**src/rtl/dvp_pkg.sv**
```systemverilog
// Shared DVP link definitions: receiver FSM states and default frame geometry.
package dvp_pkg;

  typedef enum logic [1:0] {
    S_IDLE  = 2'd0,
    S_VSYNC = 2'd1,
    S_FRAME = 2'd2
  } dvp_state_e;

  // Default geometry, shared with the DVP imitator
  localparam int DVP_H_BYTES = 2560;
  localparam int DVP_V_LINES = 720;

endpackage

```
**src/rtl/dvp_capture_rx_if.sv**
```systemverilog
// Camera pin bundle plus the captured pixel stream with line/frame markers.
interface dvp_capture_rx_if;
  logic        VSYNC;
  logic        HREF;
  logic [7:0]  D;
  logic        pix_valid;
  logic [15:0] pix_data;
  logic        pix_sof;
  logic        pix_sol;
  logic        pix_eol;
  logic        pix_eof;

  // Camera / imitator side: drives pins, consumes pixels
  modport master (
    output VSYNC, HREF, D,
    input  pix_valid, pix_data, pix_sof, pix_sol, pix_eol, pix_eof
  );

  // Receiver side
  modport slave (
    input  VSYNC, HREF, D,
    output pix_valid, pix_data, pix_sof, pix_sol, pix_eol, pix_eof
  );
endinterface

```
**src/rtl/dvp_in_sampler.sv**
```systemverilog
// Registers the DVP pins once and derives VSYNC/HREF edges from a second stage.
module dvp_in_sampler (
  input  logic       pclk,
  input  logic       reset,
  input  logic       VSYNC,
  input  logic       HREF,
  input  logic [7:0] D,
  output logic       hr_r,
  output logic [7:0] d_r,
  output logic       vs_rise,
  output logic       vs_fall,
  output logic       hr_fall
);
  logic vs_r, vs_rr, hr_rr;

  // Pin capture plus one delayed copy of the sync lines for edge detect
  always_ff @(posedge pclk or posedge reset) begin
    if (reset) begin
      vs_r  <= 1'b0;
      vs_rr <= 1'b0;
      hr_r  <= 1'b0;
      hr_rr <= 1'b0;
      d_r   <= 8'h00;
    end else begin
      vs_r  <= VSYNC;
      vs_rr <= vs_r;
      hr_r  <= HREF;
      hr_rr <= hr_r;
      d_r   <= D;
    end
  end

  assign vs_rise = vs_r & ~vs_rr;
  assign vs_fall = ~vs_r & vs_rr;
  assign hr_fall = ~hr_r & hr_rr;

endmodule

```
**src/rtl/dvp_capture_rx.sv**
```systemverilog
// DVP receiver: frame FSM, byte-pair packer with line/frame markers, and
// per-line / per-frame geometry checker.
module dvp_capture_rx
  import dvp_pkg::*;
#(
  parameter int H_BYTES = DVP_H_BYTES,
  parameter int V_LINES = DVP_V_LINES,
  parameter int LINE_W  = 12,
  parameter int ROW_W   = 10
) (
  input  logic             pclk,
  input  logic             reset,
  dvp_capture_rx_if.slave  bus,
  input  logic             capture_en,
  input  logic             err_clr,
  output logic [7:0]       frame_cnt,
  output logic             err_line,
  output logic             err_frame,
  output logic             busy
);
  localparam logic [LINE_W-1:0] H_END  = LINE_W'(H_BYTES);
  localparam logic [LINE_W-1:0] H_LAST = LINE_W'(H_BYTES - 1);
  localparam logic [LINE_W-1:0] B_ONE  = LINE_W'(1);
  localparam logic [ROW_W-1:0]  V_LAST = ROW_W'(V_LINES - 1);

  logic       hr_r, vs_rise, vs_fall, hr_fall;
  logic [7:0] d_r;

  dvp_in_sampler u_smp (
    .pclk    (pclk),
    .reset   (reset),
    .VSYNC   (bus.VSYNC),
    .HREF    (bus.HREF),
    .D       (bus.D),
    .hr_r    (hr_r),
    .d_r     (d_r),
    .vs_rise (vs_rise),
    .vs_fall (vs_fall),
    .hr_fall (hr_fall)
  );

  dvp_state_e        state, state_nx;
  logic [LINE_W-1:0] bcnt;
  logic              ovf;      // bytes arrived after the counter stopped at H_BYTES
  logic [ROW_W-1:0]  row;
  logic [7:0]        hi_byte;

  logic in_frame, abort, line_end, last_line, line_bad;

  // A VSYNC rise inside a frame wins over anything else happening that cycle
  assign in_frame  = (state == S_FRAME);
  assign abort     = in_frame && vs_rise;
  assign line_end  = in_frame && hr_fall && !vs_rise;
  assign last_line = (row == V_LAST);
  assign line_bad  = (bcnt != H_END) || ovf;
  assign busy      = (state != S_IDLE);

  // State register
  always_ff @(posedge pclk or posedge reset) begin
    if (reset) state <= S_IDLE;
    else       state <= state_nx;
  end

  // Next-state: arm on VSYNC rise, start on VSYNC fall, finish after V_LINES lines
  always_comb begin
    state_nx = state;
    case (state)
      S_IDLE:  if (vs_rise && capture_en) state_nx = S_VSYNC;
      S_VSYNC: if (vs_fall) state_nx = S_FRAME;
      S_FRAME: begin
        if (abort)                      state_nx = capture_en ? S_VSYNC : S_IDLE;
        else if (line_end && last_line) state_nx = S_IDLE;
      end
      default: state_nx = S_IDLE;
    endcase
  end

  // Byte counter and packer; even byte is held, odd byte completes a pixel
  always_ff @(posedge pclk or posedge reset) begin
    if (reset) begin
      bcnt          <= '0;
      ovf           <= 1'b0;
      hi_byte       <= 8'h00;
      bus.pix_valid <= 1'b0;
      bus.pix_data  <= 16'h0000;
      bus.pix_sof   <= 1'b0;
      bus.pix_sol   <= 1'b0;
      bus.pix_eol   <= 1'b0;
      bus.pix_eof   <= 1'b0;
    end else begin
      bus.pix_valid <= 1'b0;
      bus.pix_sof   <= 1'b0;
      bus.pix_sol   <= 1'b0;
      bus.pix_eol   <= 1'b0;
      bus.pix_eof   <= 1'b0;
      if (!in_frame || abort || line_end) begin
        bcnt <= '0;
        ovf  <= 1'b0;
      end else if (hr_r) begin
        if (bcnt != H_END) begin
          bcnt <= bcnt + B_ONE;
          if (!bcnt[0]) begin
            hi_byte <= d_r;
          end else begin
            bus.pix_valid <= 1'b1;
            bus.pix_data  <= {hi_byte, d_r};
            bus.pix_sol   <= (bcnt == B_ONE);
            bus.pix_eol   <= (bcnt == H_LAST);
            bus.pix_sof   <= (bcnt == B_ONE) && (row == '0);
            bus.pix_eof   <= (bcnt == H_LAST) && last_line;
          end
        end else begin
          ovf <= 1'b1;
        end
      end
    end
  end

  // Row counter, good-frame counter and sticky geometry errors (set beats clear)
  always_ff @(posedge pclk or posedge reset) begin
    if (reset) begin
      row       <= '0;
      frame_cnt <= 8'h00;
      err_line  <= 1'b0;
      err_frame <= 1'b0;
    end else begin
      if (state == S_VSYNC) row <= '0;
      else if (line_end)    row <= row + 1'b1;
      if (line_end && last_line) frame_cnt <= frame_cnt + 8'd1;
      if (line_end && line_bad) err_line <= 1'b1;
      else if (err_clr)         err_line <= 1'b0;
      if (abort)        err_frame <= 1'b1;
      else if (err_clr) err_frame <= 1'b0;
    end
  end

endmodule

```
**src/flat_wrapper.sv**
```systemverilog
// flat-port wrapper written by rule: the top's interface ports become plain ports
module dvp_capture_rx_flat import dvp_pkg::*;
#(
  parameter int H_BYTES = DVP_H_BYTES,
  parameter int V_LINES = DVP_V_LINES,
  parameter int LINE_W  = 12,
  parameter int ROW_W   = 10
)
  (pclk, reset, capture_en, err_clr, frame_cnt, err_line, err_frame, busy, bus_VSYNC, bus_HREF, bus_D, bus_pix_valid, bus_pix_data, bus_pix_sof, bus_pix_sol, bus_pix_eol, bus_pix_eof);
  dvp_capture_rx_if bus_i ();
  input  logic pclk;
  input  logic reset;
  input  logic capture_en;
  input  logic err_clr;
  output logic [7:0] frame_cnt;
  output logic err_line;
  output logic err_frame;
  output logic busy;
  input wire logic [$bits(bus_i.VSYNC)-1:0] bus_VSYNC;
  input wire logic [$bits(bus_i.HREF)-1:0] bus_HREF;
  input wire logic [$bits(bus_i.D)-1:0] bus_D;
  output wire logic [$bits(bus_i.pix_valid)-1:0] bus_pix_valid;
  output wire logic [$bits(bus_i.pix_data)-1:0] bus_pix_data;
  output wire logic [$bits(bus_i.pix_sof)-1:0] bus_pix_sof;
  output wire logic [$bits(bus_i.pix_sol)-1:0] bus_pix_sol;
  output wire logic [$bits(bus_i.pix_eol)-1:0] bus_pix_eol;
  output wire logic [$bits(bus_i.pix_eof)-1:0] bus_pix_eof;
  assign bus_i.VSYNC = bus_VSYNC;
  assign bus_i.HREF = bus_HREF;
  assign bus_i.D = bus_D;
  assign bus_pix_valid = bus_i.pix_valid;
  assign bus_pix_data = bus_i.pix_data;
  assign bus_pix_sof = bus_i.pix_sof;
  assign bus_pix_sol = bus_i.pix_sol;
  assign bus_pix_eol = bus_i.pix_eol;
  assign bus_pix_eof = bus_i.pix_eof;
  dvp_capture_rx #(.H_BYTES(H_BYTES), .V_LINES(V_LINES), .LINE_W(LINE_W), .ROW_W(ROW_W)) u_core (.pclk(pclk), .reset(reset), .bus(bus_i), .capture_en(capture_en), .err_clr(err_clr), .frame_cnt(frame_cnt), .err_line(err_line), .err_frame(err_frame), .busy(busy));
endmodule
```
**config.mk**
```make
export PLATFORM = ihp-sg13g2
export DESIGN_NAME = dvp_capture_rx_flat
export DESIGN_NICKNAME = d
export VERILOG_FILES = /design/src/rtl/dvp_pkg.sv /design/src/rtl/dvp_capture_rx_if.sv /design/src/rtl/dvp_in_sampler.sv /design/src/rtl/dvp_capture_rx.sv /design/src/flat_wrapper.sv
export SDC_FILE = /design/constraint.sdc
export NUM_CORES = 1
export LEC_CHECK = 0
export BUFFER_PORTS_ARGS = -buffer_cell sg13g2_buf_4
export CAP_MARGIN = 20
export CORE_MARGIN = 30
export CORE_UTILIZATION = 54
export CTS_BUF_LIST = sg13g2_buf_16
export DETAILED_ROUTE_END_ITERATION = 12
export PLACE_DENSITY = 0.84
export REMOVE_ABC_BUFFERS = 1
export SLEW_MARGIN = 25
export SYNTH_ARGS = -nofsm -noshare
export SYNTH_HDL_FRONTEND = slang
export SYNTH_SLANG_ARGS = --single-unit
export TNS_END_PERCENT = 100
```
**constraint.sdc**
```tcl
create_clock -name pclk -period 2.1 [get_ports pclk]
set_input_delay 0.105 -clock pclk [delete_from_list [all_inputs] [get_ports pclk]]
set_output_delay 0.105 -clock pclk [all_outputs]
set_load 0.005 [all_outputs]
```
**ihp-sg13g2_excerpts/config.mk**
```make
# From ihp-sg13g2/config.mk (excerpt)
# A value set with ?= is a default, which the design's own settings replace.
export DONT_USE_CELLS += \
sg13g2_lgcp_1 \
sg13g2_sighold \
sg13g2_slgcp_1 \
sg13g2_dfrbp_2
export IO_PLACER_V ?= Metal2
export IO_PLACER_H ?= Metal3
export CORE_MARGIN ?= 17.5
export PLACE_DENSITY ?= 0.65
export MIN_ROUTING_LAYER    ?= Metal2
export MAX_ROUTING_LAYER    ?= Metal5
```
**ihp-sg13g2_excerpts/tech.lef**
```lef
# From ihp-sg13g2/lef/sg13g2_tech.lef (excerpt)
LAYER Metal1
  TYPE ROUTING ;
  DIRECTION HORIZONTAL ;
  PITCH 0.42 ;
  WIDTH 0.16 ;
END Metal1
LAYER Metal2
  TYPE ROUTING ;
  DIRECTION VERTICAL ;
  PITCH 0.48 ;
  WIDTH 0.20 ;
END Metal2
LAYER Metal3
  TYPE ROUTING ;
  DIRECTION HORIZONTAL ;
  PITCH 0.42 ;
  WIDTH 0.20 ;
END Metal3
LAYER Metal4
  TYPE ROUTING ;
  DIRECTION VERTICAL ;
  PITCH 0.48 ;
  WIDTH 0.20 ;
END Metal4
LAYER Metal5
  TYPE ROUTING ;
  DIRECTION HORIZONTAL ;
  PITCH 0.42 ;
  WIDTH 0.20 ;
END Metal5
# From ihp-sg13g2/lef/sg13g2_stdcell.lef (excerpt)
SITE CoreSite
  CLASS CORE ;
  SIZE 0.48 BY 3.78 ;
END CoreSite
```
**ihp-sg13g2_excerpts/setRC.tcl**
```tcl
# From ihp-sg13g2/setRC.tcl (excerpt)
# Resistance in kohm and capacitance in pF, per um of wire. Final timing uses extracted values instead.
set_layer_rc -layer Metal2 -resistance 2.53519E-03 -capacitance 1.69121E-04
set_layer_rc -layer Metal3 -resistance 1.54329E-03 -capacitance 1.82832E-04
set_layer_rc -layer Metal4 -resistance 6.31424E-04 -capacitance 1.66454E-04
set_layer_rc -layer Metal5 -resistance 6.84051E-04 -capacitance 8.57431E-05
set_wire_rc -signal -resistance 2.07259E-03 -capacitance 1.73072E-04
set_wire_rc -clock -resistance 2.48603E-03 -capacitance 1.44812E-04
```
**ihp-sg13g2_excerpts/cells.lib**
```liberty
/* Excerpt of the cell library that the flow read, with its values unchanged. Cells: for some kinds
   of gate, the type with the most total area after synthesis of the first run. It also covers part
   of the worst setup path after synthesis of the first run. Some of that path's arcs have their
   delay table, in full. The other tables are samples, cut to their first index points. Everything
   else is left out. */
/* ihp-sg13g2/lib/sg13g2_stdcell_typ_1p20V_25C.lib */
library (sg13g2_stdcell_typ_1p20V_25C) {
  delay_model : table_lookup;
  capacitive_load_unit (1,pf);
  leakage_power_unit : "1pW";
  time_unit : "1ns";
  voltage_unit : "1V";
  input_threshold_pct_fall : 50;
  input_threshold_pct_rise : 50;
  nom_temperature : 25;
  nom_voltage : 1.2;
  output_threshold_pct_fall : 50;
  output_threshold_pct_rise : 50;
  slew_lower_threshold_pct_fall : 20;
  slew_lower_threshold_pct_rise : 20;
  slew_upper_threshold_pct_fall : 80;
  slew_upper_threshold_pct_rise : 80;
  operating_conditions (sg13g2_stdcell_typ_1p20V_25C) {
    process : 1;
    temperature : 25;
    voltage : 1.2;
  }
  power_lut_template (POWER_7x7ds1) {
    variable_1 : input_transition_time;
    variable_2 : total_output_net_capacitance;
  }
  lu_table_template (TIMING_DELAY_7x7ds1) {
    variable_1 : input_net_transition;
    variable_2 : total_output_net_capacitance;
  }
  power_lut_template (passive_POWER_7x1ds1) {
    variable_1 : input_transition_time;
  }
  cell (sg13g2_dfrbpq_1) {
    area : 48.9888;
    cell_leakage_power : 510.516;
    pin (Q) {
      direction : "output";
      function : "IQ";
      timing () {
        related_pin : "CLK";
        timing_sense : non_unate;
        timing_type : rising_edge;
        cell_rise (TIMING_DELAY_7x7ds1) {
          index_1 ("0.0186, 0.0966, 0.174, 0.3294, 0.6408, 1.263, 2.5074");
          index_2 ("0.001, 0.0234, 0.039, 0.0648, 0.108, 0.18, 0.3");
          values ( \
            "0.156312, 0.221556, 0.264872, 0.336742, 0.456284, 0.655461, 0.98727", \
            "0.193883, 0.259702, 0.303134, 0.374646, 0.494267, 0.693571, 1.02603", \
            "0.219552, 0.28525, 0.328671, 0.400172, 0.519756, 0.718981, 1.05283", \
            "0.258003, 0.323679, 0.367198, 0.438686, 0.558207, 0.75734, 1.0894", \
            "0.313349, 0.378983, 0.422406, 0.494019, 0.613563, 0.812697, 1.14462", \
            "0.389671, 0.455303, 0.498808, 0.570266, 0.689911, 0.889149, 1.22102", \
            "0.492522, 0.55849, 0.601935, 0.673454, 0.793027, 0.992345, 1.32417" \
          );
        }
      }
    }
    pin (CLK) {
      direction : "input";
      capacitance : 0.00276968;
      internal_power () {
        rise_power (passive_POWER_7x1ds1) {
          index_1 ("0.0186, 0.0966");
          values ( \
            "0.0110468, 0.0106605" \
          );
        }
      }
    }
    pin (D) {
      direction : "input";
      capacitance : 0.00141962;
    }
    pin (RESET_B) {
      direction : "input";
      capacitance : 0.00508666;
    }
    ff (IQ,IQN) {
      clear : "RESET_B'";
      clocked_on : "CLK";
      next_state : "D";
    }
  }
  cell (sg13g2_mux2_1) {
    area : 18.144;
    cell_leakage_power : 246.339;
    pin (X) {
      direction : "output";
      function : "(!S*A0)+(S*A1)";
      internal_power () {
        related_pin : "S";
        rise_power (POWER_7x7ds1) {
          index_1 ("0.0186, 0.0966");
          index_2 ("0.001, 0.0234");
          values ( \
            "0.00907677, 0.00945737", \
            "0.00898543, 0.00934673" \
          );
        }
      }
    }
    pin (A0) {
      direction : "input";
      capacitance : 0.00278055;
    }
    pin (A1) {
      direction : "input";
      capacitance : 0.00288461;
    }
    pin (S) {
      direction : "input";
      capacitance : 0.00505031;
    }
  }
  cell (sg13g2_nand4_1) {
    area : 10.8864;
    pin (Y) {
      direction : "output";
      function : "!(A*B*C*D)";
      timing () {
        related_pin : "C";
        timing_sense : negative_unate;
        timing_type : combinational;
        cell_fall (TIMING_DELAY_7x7ds1) {
          index_1 ("0.0186, 0.0966, 0.174, 0.3294, 0.6408, 1.263, 2.5074");
          index_2 ("0.001, 0.0234, 0.039, 0.0648, 0.108, 0.18, 0.3");
          values ( \
            "0.0791897, 0.257114, 0.379621, 0.581898, 0.920276, 1.48483, 2.42468", \
            "0.10484, 0.287102, 0.410026, 0.612881, 0.951772, 1.51633, 2.45636", \
            "0.122763, 0.31317, 0.436788, 0.639716, 0.978718, 1.5433, 2.48382", \
            "0.149237, 0.359991, 0.487556, 0.692292, 1.03187, 1.59691, 2.53813", \
            "0.184844, 0.43981, 0.57861, 0.793643, 1.13878, 1.70466, 2.64554", \
            "0.231357, 0.56474, 0.728882, 0.968928, 1.3381, 1.91894, 2.86522", \
            "0.305536, 0.750595, 0.96008, 1.24848, 1.67121, 2.30329, 3.28792" \
          );
        }
      }
    }
    pin (A) {
      direction : "input";
      capacitance : 0.00287103;
    }
    pin (B) {
      direction : "input";
      capacitance : 0.00301034;
    }
    pin (C) {
      direction : "input";
      capacitance : 0.00302907;
    }
    pin (D) {
      direction : "input";
      capacitance : 0.00299934;
    }
  }
  cell (sg13g2_nor4_2) {
    area : 21.7728;
    pin (Y) {
      direction : "output";
      function : "!(A+B+C+D)";
      timing () {
        related_pin : "D";
        timing_sense : negative_unate;
        timing_type : combinational;
        cell_rise (TIMING_DELAY_7x7ds1) {
          index_1 ("0.0186, 0.0966, 0.174, 0.3294, 0.6408, 1.263, 2.5074");
          index_2 ("0.001, 0.0468, 0.078, 0.1296, 0.216, 0.36, 0.6");
          values ( \
            "0.0622659, 0.339914, 0.524625, 0.829638, 1.33947, 2.18925, 3.60652", \
            "0.0865372, 0.365531, 0.550956, 0.856861, 1.36738, 2.21835, 3.6346", \
            "0.10441, 0.392836, 0.578081, 0.88404, 1.39485, 2.24543, 3.66182", \
            "0.129409, 0.45039, 0.636735, 0.941819, 1.453, 2.30386, 3.72115", \
            "0.166101, 0.55329, 0.753328, 1.06395, 1.57442, 2.42375, 3.84058", \
            "0.220015, 0.705173, 0.942359, 1.28658, 1.81679, 2.66525, 4.07752", \
            "0.301002, 0.919793, 1.21571, 1.63282, 2.23821, 3.14494, 4.57077" \
          );
        }
      }
    }
    pin (A) {
      direction : "input";
      capacitance : 0.00575888;
    }
    pin (B) {
      direction : "input";
      capacitance : 0.00571716;
    }
    pin (C) {
      direction : "input";
      capacitance : 0.00567206;
    }
    pin (D) {
      direction : "input";
      capacitance : 0.00553397;
    }
  }
  cell (sg13g2_xor2_1) {
    area : 14.5152;
    cell_leakage_power : 184.817;
    pin (X) {
      direction : "output";
      function : "(A^B)";
    }
    pin (A) {
      direction : "input";
      capacitance : 0.00574527;
    }
    pin (B) {
      direction : "input";
      capacitance : 0.00513561;
    }
  }
}
```
Word-level counts from Yosys, hierarchy flattened
Index checks and enable logic that the tools add are counted.
W data, S select, Z words.
{ "op_classes": {"n_reduce_logical": 26, "n_mux": 37, "bitwise": 8, "eq_ne": 10, "addsub": 3} }
{ "op_table": {"columns": ["cell", "n"], "rows": [
  ["$mux W12", 3],
  ["$mux W1", 27],
  ["$mux W10", 2],
  ["$add A12 B1 Y12 const B", 1],
  ["$eq A12 B1 Y1 const B", 1],
  ["$eq A12 B12 Y1 const B", 1],
  ["$ne A12 B12 Y1 const B", 1],
  ["$reduce_bool A2 Y1", 6],
  ["$add A10 B1 Y10 const B", 1],
  ["$eq A10 B10 Y1 const B", 1],
  ["$logic_not A10 Y1", 1],
  ["$add A8 B1 Y8 const B", 1],
  ["$logic_and A1 B1 Y1", 8],
  ["$mux W2", 4],
  ["$reduce_and A4 Y1", 2],
  ["$pmux W2 S3", 1],
  ["$not A1 Y1", 5],
  ["$ne A2 B2 Y1 const B", 2],
  ["$reduce_and A2 Y1", 2],
  ["$and A1 B1 Y1", 3],
  ["$logic_or A1 B1 Y1", 3],
  ["$ne A3 B3 Y1 const B", 1],
  ["$reduce_and A3 Y1", 1],
  ["$eq A2 B1 Y1 const B", 1],
  ["4 further kinds", 5]
]} }
{ "word_totals": {"output_inout_bits": 32, "elab_cells": 103, "reg_bits": 76} }

Depth between registers and ports, before layout
Gate-level depths: netlist of the first run.
{ "logic_depth": {"ltp_word": 8, "depth_mapped": 7} }

Hierarchy
A second synthesis of the first run with hierarchy kept.
{ "unflattened": {"hier_cells": 262, "area_unflattened_um2": 5775.2} }
{ "modules_own_cells": {"columns": ["mod", "n_inst", "area_each_um2", "cells_each", "seq_area_each_um2"], "rows": [
  ["dvp_capture_rx", 1, 5154.7, 246, 3135.3],
  ["dvp_in_sampler", 1, 620.5, 16, 587.9]
]} }

Worst setup path before layout of the first run
OpenSTA, ideal clock, no wires.
{ "synth_timing": {"path_type": "register -> register", "start": "reg u_core.row[0]", "end": "reg u_core.frame_cnt[3]", "arrival_ps": 1080, "path_stages_with_launch": 6, "required_time_ps": 1977, "period_less_slack_ps": 1203, "n_path_buf": 0, "path_slack_ps": 897, "path_cell_list": "dfrbpq_1 nand4_1 nor4_2 nor2b_2 nand4_1 xnor2_1"} }
{ "synth_via": {"elab_chain_len": 2} }
{ "synth_lines": {"columns": ["element", "line", "source"], "rows": [
  ["start, declared", "dvp_capture_rx.sv:45", "logic [ROW_W-1:0] row;"],
  ["start signal, assigned", "dvp_capture_rx.sv:128", "else if (line_end) row <= row + 1'b1;"],
  ["$eq A10 B10 Y1", "dvp_capture_rx.sv:54", "assign last_line = (row == V_LAST);"],
  ["$logic_and A1 B1 Y1", "dvp_capture_rx.sv:129", "if (line_end && last_line) frame_cnt <= frame_cnt + 8'd1;"],
  ["end signal, assigned", "dvp_capture_rx.sv:129", null],
  ["end, declared", "dvp_capture_rx.sv:16", "output logic [7:0] frame_cnt,"]
]} }
No other way between the ends.
A chain may end at the register's enable or synchronous reset.

Worst setup path after layout of the first run
{ "layout_timing": {"start": "reg u_core.bcnt[1]", "end": "reg u_core.hi_byte[0]"} }
{ "layout_via": {"elab_chain_len": 2} }
{ "layout_lines": {"columns": ["element", "line", "source"], "rows": [
  ["start, declared", "dvp_capture_rx.sv:43", "logic [LINE_W-1:0] bcnt;"],
  ["start signal, assigned", "dvp_capture_rx.sv:101", "bcnt <= bcnt + B_ONE;"],
  ["$ne A12 B12 Y1", "dvp_capture_rx.sv:100", "if (bcnt != H_END) begin"],
  ["$reduce_and A4 Y1 (no line)", null, null],
  ["end signal, assigned", "dvp_capture_rx.sv:103", "hi_byte <= d_r;"],
  ["end, declared", "dvp_capture_rx.sv:46", "logic [7:0] hi_byte;"]
]} }
No other way between the ends.

Cells and area after synthesis of the first run, for the excerpt's cell types
{ "synth_cells_by_type": {"columns": ["lib_cell", "n", "total_area_um2"], "rows": [
  ["dfrbpq_1", 76, 3723.1],
  ["mux2_1", 24, 435.5],
  ["xor2_1", 15, 217.7],
  ["nand4_1", 17, 185.1],
  ["nor4_2", 1, 21.8],
  ["types not in the excerpt (22)", 119, 1115.9],
  ["total", 252, 5699.0]
]} }

Slew, load and delay along the worst setup path after synthesis of the first run
OpenSTA, ideal clock, no wires.
{ "synth_path_start": {"path_type": "register -> register", "launch_clock_arrival_ns": 0.0000} }
{ "synth_path_arcs": {"columns": ["lib_cell", "arc", "edges", "in_slew_ns", "fanout", "load_pF", "arc_delay_ns", "out_arrival_ns"], "rows": [
  ["dfrbpq_1", "CLK to Q", "rise to rise", 0.0000, 6, 0.0203, 0.2036, 0.2036],
  ["nand4_1", "C to Y", "rise to fall", 0.0914, 4, 0.0143, 0.2112, 0.4148],
  ["nor4_2", "D to Y", "fall to rise", 0.1918, 5, 0.0172, 0.2103, 0.6250],
  ["nor2b_2", "B_N to Y", "rise to rise", 0.2188, 5, 0.0181, 0.2035, 0.8285],
  ["nand4_1", "D to Y", "rise to fall", 0.1072, 1, 0.0051, 0.1443, 0.9728],
  ["xnor2_1", "B to Y", "fall to fall", 0.1030, 1, 0.0014, 0.1075, 1.0803]
]} }
{ "synth_path_end": {"arrival_ns": 1.0803, "required_time_ns": 1.9769, "path_slack_ns": 0.8966} }

==> impl_metrics.csv, run 1 <==
group,metric,value,unit
setup_path,cpLargestDelayFamily,"simple AND/OR/NAND/NOR gates",
die,die-area,26500,sq um
setup_path,slowest_delay,0.23,ns
cells_and_area,fin_cells,342,
synth,synth_seq_cells,76,
place,dpl_cell_area,6450,sq um
routing,wl_per_cell,29.8,um
clock_network,clock_sinks,76,
job,maxCapViolCount,0,
clock_network,cts_root_buffer,"buf_16",
cells_and_area,nets,354,
setup_path,crit_arrival,1.54,ns
sta,fin_skew,0.00371,ns
setup_path,path_cells,"nor4_1, nand4_1, and2_1, nand3_1, buf_1, mux2_1",
setup_path,crit_path_start_kind,"register",
sta,finalSetupViolCount,0,
sta,layout_min_cycle_time,1.46,ns
clock_network,htreeDepth,4,
cells_and_area,final_util,70.9,%
place,port_buffers,45,
power_and_ir_drop,leakage,0.260,uW
routing,drc,0,
die,coreArea,10400,sq um
cells_and_area,syn2layout_area_growth,29.9,%
global_routing,grt-ovfl-total,0,
routing,ant_nets,0,
place,dp.cells,311,
global_routing,grt_pass1_wl,16100,um
sta,worst_slew_pin_slew,0.283,ns
clock_network,worstSkewPairLatency,0.21,ns
sta,hold_ws,0.0558,ns
die,rows,27,
cells_and_area,layout_commonest_cell,"dfrbpq_1",
setup_path,crit_path_max_fanout,7,
power_and_ir_drop,peakVddDrop,5.81,mV
place,dpl.hpwl,7130,um
global_routing,grt_max_degree,17,
setup_path,reg2reg_setup_slack,0.64,ns
sta,fin_crit_sh,69.4,%
sta,max_freq,687,MHz
sta,relSlewSlack,88.7,%
routing,vias,2188,
cells_and_area,nFillCells,408,
global_routing,grt_pass1_vias,2313,
routing,metal3_wirelength,4120,um
routing,drt_wl_total,10200,um
clock_network,cts.clk_slew.worst_paths,0.02,ns
cells_and_area,fin_area,7400,sq um
die,die_width,163,um
clock_network,clockBufferDepth,2,
cells_and_area,n_antenna_cell,0,
synth,synth_cell_types,27,
routing,route.metal4.wl,175,um
cells_and_area,drive_gt1_share,19.3,%
setup_path,worstSetupPathType,"reg2reg",
power_and_ir_drop,power.density,541,nW/um^2
cells_and_area,regArea,3720,sq um
clock_network,cts_buffers,17,
clock_network,cts_setup_buffers,0,
synth,ys_warn_count,1,
die,die_y,163,um
synth,syn_inst,252,
global_routing,gr-usage-all-layers,5.52,%
die,num_io_pins,46,
status,outcome,"finished, violations left",
routing,drtIter0Drc,159,
routing,wl_metal2,5880,um
synth,yosysSeqAreaShare,65.3,%
die,start_util,54.6,%
sta,maxSlewViolCount,0,
cells_and_area,mostFrequentLayoutCells,"76 x dfrbpq_1, 45 x buf_4, 24 x nor2_1, 24 x mux2_1, 21 x buf_1",
sta,hold_violations,0,
routing,viasPerCell,6.40,
setup_path,crit_slowest_cell,"nor4_1",
place,place_congestion,0.504,
sta,drv_fanout,1,
status,violations,"max-fanout violations",
clock_network,cts_tree,"done",
setup_path,cp_num_buf_inv,1,
routing,dr.pass1.iters,4,
die,taps,0,
cells_and_area,multi_input_area,1880,sq um
sta,rsz0062_at_grt,"no",
synth,avgSynthCellArea,22.6,sq um
global_routing,antenna_found_initial,0,
min_path,hold_path.class,"in2reg",
synth,synth_area,5700,sq um
setup_path,endpoint_kind,"register",
setup_path,cp.required,2.19,ns
[state kept, by name, summed over array words and instances, names as in the netlist, 2 cells and up]
register / flops
u_core.row: 10
u_core.bcnt: 12
u_core.hi_byte: 8
u_core.state: 2
u_core.frame_cnt: 8
u_core.u_smp.d_r: 8
u_core.bus.pix_data: 16
[final cells by class]
type	count	area share [%]
clock buffer	17	10.4
clock inverter	4	0.294
inverter	7	0.515
multi-input combinational	162	25.4
sequential	76	50.3
timing repair buffer	76	13.1
[repair_timing]
item                                   4_1_cts  5_1_grt
hold buffers                                10        0
endpoints found under the hold margin       10        0
resized for setup                            0        0
[cell usage after synthesis]
master | number | area share (%)
nand3_1 | 17 | 2.7
nor3_1 | 4 | 0.64
or3_1 | 1 | 0.22
nor2_1 | 24 | 3.1
or4_1 | 1 | 0.25
nor4_2 | 1 | 0.38
mux2_1 | 24 | 7.6
and4_1 | 3 | 0.76
and2_1 | 1 | 0.16
nor2b_1 | 7 | 1.1
nand3b_1 | 1 | 0.22
xor2_1 | 15 | 3.8
dfrbpq_1 | 76 | 65
o21ai_1 | 8 | 1.3
nand2b_2 | 1 | 0.25
or2_1 | 1 | 0.16
nand2_1 | 10 | 1.3
and3_1 | 3 | 0.67
nand2b_1 | 3 | 0.48
nand4_1 | 17 | 3.2
buf_1 | 3 | 0.38
buf_2 | 4 | 0.64
nor2b_2 | 1 | 0.22
inv_1 | 7 | 0.67
xnor2_1 | 11 | 2.8
nor3_2 | 1 | 0.29
nor4_1 | 7 | 1.3
[cell families (layout without fill, tap and decap cells)]
family | count (synthesis) | after routing | share of synthesized area (%)
AND/OR/NAND/NOR | 104 | 104 | 17.4
AO/OA/AOI/OAI | 8 | 8 | 1.27
flip-flops | 76 | 76 | 65.3
buffers and inverters | 14 | 104 | 1.69
XOR/XNOR | 26 | 26 | 6.62
multiplexers | 24 | 24 | 7.64
[stage by stage]
stage               power, uW  setup WS (ns)  setup TNS, ns
floorplan                2280        -0.0678        -0.0678
detailed placement       2370          0.690              0
finish                   4000          0.643              0
global placement         2370          0.704              0
global route             4100          0.571              0
CTS                      4020          0.681              0
[layer usage]
layer   vias to the layer above  track usage (%)  part of all wire, %
Metal1                     1128                -                    -
Metal2                     1004             14.7                   58
Metal3                       52             8.02                   41
Metal4                        4            0.137                  1.7
Metal5                        -                0                0.049
[worst paths after layout]
kind | from | endpoint | cells past startpoint
max | u_core.bcnt[1]$_DFFE_PP0P_ | u_core.hi_byte[0]$_DFFE_PP0P_ | 6
min | err_clr | u_core.err_line$_DFFE_PP0P_ | 2
max reg2reg | u_core.bcnt[1]$_DFFE_PP0P_ | u_core.hi_byte[0]$_DFFE_PP0P_ | 6
min reg2reg | u_core.u_smp.vs_r$_DFF_PP0_ | u_core.u_smp.vs_rr$_DFF_PP0_ | 0
max in group asynchronous | reset | u_core.bus.pix_data[14]$_DFFE_PP0P_ | 5
min in group asynchronous | reset | u_core.hi_byte[5]$_DFFE_PP0P_ | 2
[where the power goes]
| part | internal [uW] | switching (uW) | total [uW] |
|---|---|---|---|
| logic | 120 | 83.0 | 203 |
| clock network | 1170 | 458 | 1630 |
| registers | 2120 | 49.8 | 2170 |
(Power assumes the default switching activity.)
==> inputs of run 2 (changes only) <==
CORE_UTILIZATION = 51   (was 54)
PLACE_DENSITY = 0.83   (was 0.84)
clock period = 1.3 ns   (was 2.1 ns; I/O delays follow)
==> run 2 against run 1 <==
  * The flow still finishes with violations (max-fanout violations)
  * Worst hold slack got worse by 0.033 ns
  * Total power is 62% higher
  * Clock skew up 0.0030 ns
  * Setup slack worse by 0.58 ns
  * Utilization fell by 0.34 points
  * Critical path type unchanged
==> impl_metrics.csv, run 2 (synthesis gave the netlist of run 1 again) <==
group,metric,value,unit
sta,rsz0062_at_grt,"yes",
power_and_ir_drop,leakage,0.270,uW
job,maxCapViolCount,0,
power_and_ir_drop,peakVddDrop,11.0,mV
clock_network,worstSkewPairLatency,0.21,ns
sta,finalSetupViolCount,0,
global_routing,grt-ovfl-total,0,
setup_path,endpoint,"u_core.frame_cnt[3]$_DFFE_PP0P_",
place,port_buffers,45,
routing,drt_wl_total,10300,um
sta,drv_fanout,1,
sta,fin_crit_sh,95.2,%
cells_and_area,drive_gt1_share,20.9,%
die,start_util,53.1,%
status,violations,"max-fanout violations",
global_routing,grt_pass1_vias,2344,
die,die-area,27500,sq um
setup_path,r2r_cells,6,
setup_path,crit_start,"u_core.row[1]$_DFFE_PP0P_",
setup_path,reg2reg_to,"u_core.frame_cnt[3]$_DFFE_PP0P_",
sta,maxSlewViolCount,0,
sta,worst_slew_pin_slew,0.252,ns
global_routing,gr-usage-all-layers,5.21,%
cells_and_area,n_antenna_cell,0,
sta,layout_min_cycle_time,1.24,ns
routing,drtIter0Drc,107,
clock_network,cts_root_buffer,"buf_16",
die,die_y,166,um
die,die_width,166,um
routing,dr.pass1.iters,4,
global_routing,grt_pass1_wl,16200,um
global_routing,grt_max_degree,17,
clock_network,clock_sinks,76,
die,coreArea,10700,sq um
cells_and_area,largest_register_ffs,16,
setup_path,r2r_start,"u_core.row[1]$_DFFE_PP0P_",
cells_and_area,fin_area,7580,sq um
place,dp.cells,325,
cells_and_area,nets,370,
sta,setup_tns,0,ns
setup_path,crit_path_max_fanout,5,
cells_and_area,mostFrequentLayoutCells,"76 x dfrbpq_1, 47 x buf_4, 30 x buf_1",
sta,max_freq,808,MHz
sta,relSlewSlack,89.9,%
setup_path,reg2reg_setup_slack,0.06,ns
global_routing,antenna_found_initial,0,
setup_path,worstSetupPathType,"reg2reg",
die,rows,27,
cells_and_area,syn2layout_area_growth,32.9,%
die,num_io_pins,46,
sta,fin_skew,0.00674,ns
power_and_ir_drop,finalPower,6480,uW
clock_network,htreeDepth,4,
routing,ant_nets,0,
status,outcome,"finished, violations left",
min_path,hold_path.class,"in2reg",
place,place_congestion,0.529,
cells_and_area,regMostFlops,"u_core.bus.pix_data",
routing,drc,0,
routing,wl_per_cell,28.9,um
place,dpl.hpwl,7340,um
clock_network,cts_buffers,17,
place,dpl_cell_area,6570,sq um
sta,hold_violations,0,
cells_and_area,layout_commonest_cell,"dfrbpq_1",
die,taps,0,
clock_network,clockBufferDepth,2,
cells_and_area,reg_top3,"u_core.bus.pix_data (16), u_core.bcnt (12), u_core.row (10)",
setup_path,endpoint_kind,"register",
setup_path,crit_arrival,1.32,ns
routing,viasPerCell,6.30,
setup_path,cp.required,1.39,ns
routing,vias,2256,
cells_and_area,fin_cells,358,
clock_network,cts.clk_slew.worst_paths,0.02,ns
place,place_ws,0.0347,ns
power_and_ir_drop,power.density,855,nW/um^2
setup_path,crit_path_start_kind,"register",
sta,final.setup.worst_slack,0.0618,ns
clock_network,cts_tree,"done",
[run 2: area by class of cell]
type,instances,area [sq um]
Timing Repair Buffer,92,1120
Multi-Input combinational cell,162,1900
Sequential cell,76,3720
Fill cell,421,3150
Inverter,7,38.1
Clock buffer,17,771
Clock inverter,4,21.8
[run 2: metal layers]
metal / wire (um) / vias to the layer above / track usage (%)
Metal2: 5840 / 1071 / 13.4
Metal3: 4390 / 29 / 8.06
Metal1: - / 1156 / -
Metal5: 0 / - / 0
Metal4: 111 / 0 / 0
[run 2: how the worst min path moves through the flow]
| stage | from | to | depth (start not counted) | slack, ns |
|---|---|---|---|---|
| 6_report | err_clr | u_core.err_line$_DFFE_PP0P_ | 2 | 0.02 |
| 5_1_grt | err_clr | u_core.err_line$_DFFE_PP0P_ | 2 | 0.02 |
| 4_1_cts | err_clr | u_core.err_line$_DFFE_PP0P_ | 2 | 0.02 |
| 3_5_place_dp | bus_D[6] | u_core.u_smp.d_r[6]$_DFF_PP0_ | 1 | 0.16 |
| 3_3_place_gp | bus_D[6] | u_core.u_smp.d_r[6]$_DFF_PP0_ | 1 | 0.16 |
| 2_1_floorplan | bus_D[0] | u_core.u_smp.d_r[0]$_DFF_PP0_ | 0 | 0.1 |
[run 2: repair_timing]
action | CTS | global route
hold buffers | 10 | 0
setup buffers | 0 | 2
setup endpoints to repair | 1 | 25
pin swaps | 1 | 3
endpoints found under the hold margin | 10 | 0
gates resized for setup | 1 | 4
[run 2: where the power goes]
part           internal (uW)  switching, uW
sequential              3430           75.1
combinational            204            142
clock                   1890            738
[run 2: metrics by stage]
stage / hold WS, ns / utilization, %
after detailed placement: 0.158 / 61.3
after global routing: 0.0212 / 70.6
after global placement: 0.157 / 61.3
final: 0.0229 / 70.6
after floorplan: 0.0972 / -
after CTS: 0.0191 / 70.3
[run 2: critical path: stages, from the launching register on]
cell	delay [ns]
dfrbpq_1	0.24
nand4_1	0.16
buf_4	0.12
nor4_2	0.13
nor2b_2	0.18
nand4_1	0.16
xnor2_1	0.12
==> inputs of run 3 (changes only) <==
ABC_AREA = 1   (was unset)
PLACE_DENSITY = 0.82   (was 0.83)
==> run 3 against run 2 <==
  * The flow still finishes with violations (max-fanout violations)
  * Routed wire length down 1.2%
  * Non-clock buffer count shrank 11
  * Sequential share of layout area down 0.42 points
  * Critical path depth rose by 2
  * Via count rose by 8.1%
  * Cell count rose by 16%
  * Utilization shrank 3.5 points
  * Total power grew 0.54%
  * Design area is 0.86% higher
  * Fmax rose by 2.7%
  * Combinational power barely moved
  * Die area up 2.5%
  * Largest power group unchanged
==> impl_metrics.csv, run 3 <==
group,metric,value,unit
status,outcome,"finished, violations left",
status,violations,"max-fanout violations",
cells_and_area,n_antenna_cell,0,
die,num_io_pins,46,
clock_network,cts_tree,"done",
synth,synth_ff_type,"dfrbpq_1",
cells_and_area,reg_top3,"u_core.bus.pix_data (16), u_core.bcnt (12), u_core.row (10)",
sta,rsz0062_at_grt,"no",
power_and_ir_drop,finalPower,6510,uW
routing,drtIter0Drc,108,
routing,drt_wl_total,10200,um
synth,synth_top_cell_by_area,"dfrbpq_1",
setup_path,crit_path_start_kind,"register",
place,dp.cells,386,
die,rows,28,
sta,maxSlewViolCount,0,
routing,viasPerCell,5.85,
clock_network,clock_sinks,76,
routing,metal3_wirelength,4310,um
die,die-area,28100,sq um
cells_and_area,syn2layout_area_growth,29.0,%
synth,synth_area,5920,sq um
routing,wl_metal2,5610,um
sta,relSlewSlack,90.9,%
clock_network,holdBufCountCts,10,
die,die_y,168,um
min_path,hold_path.class,"in2reg",
cells_and_area,layout_commonest_cell,"dfrbpq_1",
sta,hold_violations,0,
sta,final.setup.worst_slack,0.0942,ns
cells_and_area,mostFrequentLayoutCells,"76 x dfrbpq_1, 45 x buf_4, 42 x nand2_1",
routing,route.metal4.wl,286,um
sta,fin_crit_sh,92.8,%
routing,ant_nets,0,
cells_and_area,final_util,67.1,%
setup_path,reg2reg_setup_slack,0.09,ns
die,taps,0,
die,start_util,52.1,%
synth,synth_area_leaders,"dfrbpq_1 63%, nand2_1 5.1%, nor2_1 3.7%, inv_1 3.1%, o21ai_1 3.1%",
global_routing,grt_max_degree,17,
clock_network,cts.clk_slew.worst_paths,0.02,ns
setup_path,cp.required,1.38,ns
clock_network,cts_buffers,17,
synth,yosysMostFrequentCell,"dfrbpq_1",
cells_and_area,regMostFlops,"u_core.bus.pix_data",
cells_and_area,nets,429,
clock_network,worstSkewPairLatency,0.21,ns
sta,worst_slew_pin_slew,0.229,ns
synth,synth_cell_types,29,
synth,yosysSeqAreaShare,62.8,%
synth,synth_seq_cells,76,
place,place_congestion,0.516,
die,coreArea,11400,sq um
sta,layout_min_cycle_time,1.21,ns
cells_and_area,fin_cells,417,
global_routing,antenna_found_initial,0,
synth,ys_warn_count,1,
sta,finalSetupViolCount,0,
synth,ys_top_cells_by_count,"76 x dfrbpq_1, 42 x nand2_1, 34 x inv_1",
sta,max_freq,829,MHz
job,maxCapViolCount,0,
routing,vias,2439,
synth,syn_inst,321,
cells_and_area,largest_register_ffs,16,
setup_path,worstSetupPathType,"reg2reg",
setup_path,crit_path_max_fanout,8,
power_and_ir_drop,peakVddDrop,7.74,mV
synth,avgSynthCellArea,18.5,sq um
setup_path,r2r_cells,8,
synth,synth.top_cell.area_share,62.8,%
routing,dr.pass1.iters,4,
routing,wl_per_cell,24.5,um
sta,drv_fanout,1,
cells_and_area,drive_gt1_share,20.1,%
clock_network,clockBufferDepth,2,
setup_path,crit_arrival,1.28,ns
place,dpl.hpwl,7730,um
global_routing,grt-ovfl-total,0,
sta,fin_skew,0.00568,ns
place,port_buffers,45,
die,die_width,168,um
min_path,hold_depth,2,
power_and_ir_drop,leakage,0.299,uW
clock_network,cts_resized,0,
clock_network,cts_root_buffer,"buf_16",
place,place_ws,0.117,ns
setup_path,endpoint_kind,"register",
clock_network,cts_setup_buffers,0,
global_routing,grt_pass1_vias,2477,
global_routing,grt_pass1_wl,16100,um
clock_network,htreeDepth,4,
power_and_ir_drop,power.density,852,nW/um^2
global_routing,gr-usage-all-layers,5.09,%
routing,drc,0,
==> run 3: changes by cell type in the layout (fill, tap and decap cells not counted), sizes merged, moves of 4 or more <==
| cell | delta |
|---|---|
| nand2 | +34 |
| buf | -11 |
| o21ai | +12 |
| mux2 | -16 |
| inv | +32 |
| xnor2 | -5 |
| nor3 | +7 |
| nor4 | -4 |
| a21oi | +20 |
| xor2 | -12 |
| nor2 | +12 |
| nand4 | -10 |
==> run 3: power breakdown <==
part	internal, uW	switching, uW	total, uW
registers	3440	80.0	3520
logic	172	176	348
clock network	1890	752	2640
total	5500	1010	6510
==> run 3: cell families (layout without fill, tap and decap cells) <==
kind of cell	Yosys count	in the layout	share of synthesized area (%)
xor gates and xnor gates	9	9	2.21
buffers and inverters	45	141	5.48
DFF	76	76	62.8
and+or+nand+nor	143	143	20.8
muxes	8	8	2.45
AOI/OAI and AO/OA	40	40	6.22
==> run 3: metrics by stage <==
stage / hold slack (ns) / area [sq um] / TNS [ns]
finish: 0.0179 / 7640 / 0
global route: 0.0117 / 7640 / 0
CTS: 0.00510 / 7640 / 0
detailed placement: 0.157 / 6680 / 0
global placement: 0.157 / 6680 / 0
floorplan: 0.0972 / 5840 / -33.99
==> run 3: final cells by class <==
class                   instances  area, sq um
multi-input cells             200         1880
fillers                       524         3740
clock inverters                 4         21.8
repair buffers                 81         1010
flip-flops and latches         76         3720
clock buffers                  17          771
inverters                      39          236
==> run 3: path summary, 6_finish.rpt <==
path,start,to
worst min-delay path,err_clr,u_core.err_frame$_DFFE_PP0P_
max in group asynchronous,reset,u_core.bus.pix_data[3]$_DFFE_PP0P_
min in group asynchronous,reset,u_core.row[9]$_DFFE_PP0P_
worst max-delay path,u_core.state[0]$_DFFE_PP0P_,u_core.hi_byte[0]$_DFFE_PP0P_
worst min register to register,u_core.u_smp.vs_r$_DFF_PP0_,u_core.u_smp.vs_rr$_DFF_PP0_
worst max register to register,u_core.state[0]$_DFFE_PP0P_,u_core.hi_byte[0]$_DFFE_PP0P_
==> run 3: metal layers <==
layer	vias up	part of all wire, %	GRT usage, %
Metal5	-	0	0
Metal4	0	2.8	0.0946
Metal3	54	42	7.76
Metal2	1082	55	13.1
Metal1	1303	-	-
==> run 3: critical path: stages (launching register included) <==
cell and delay, ns:
dfrbpq_1 0.19, inv_4 0.04, nand2_2 0.06, nor2_2 0.14
nand2b_2 0.12, inv_8 0.05, nand3_1 0.16, buf_1 0.19
o21ai_1 0.12
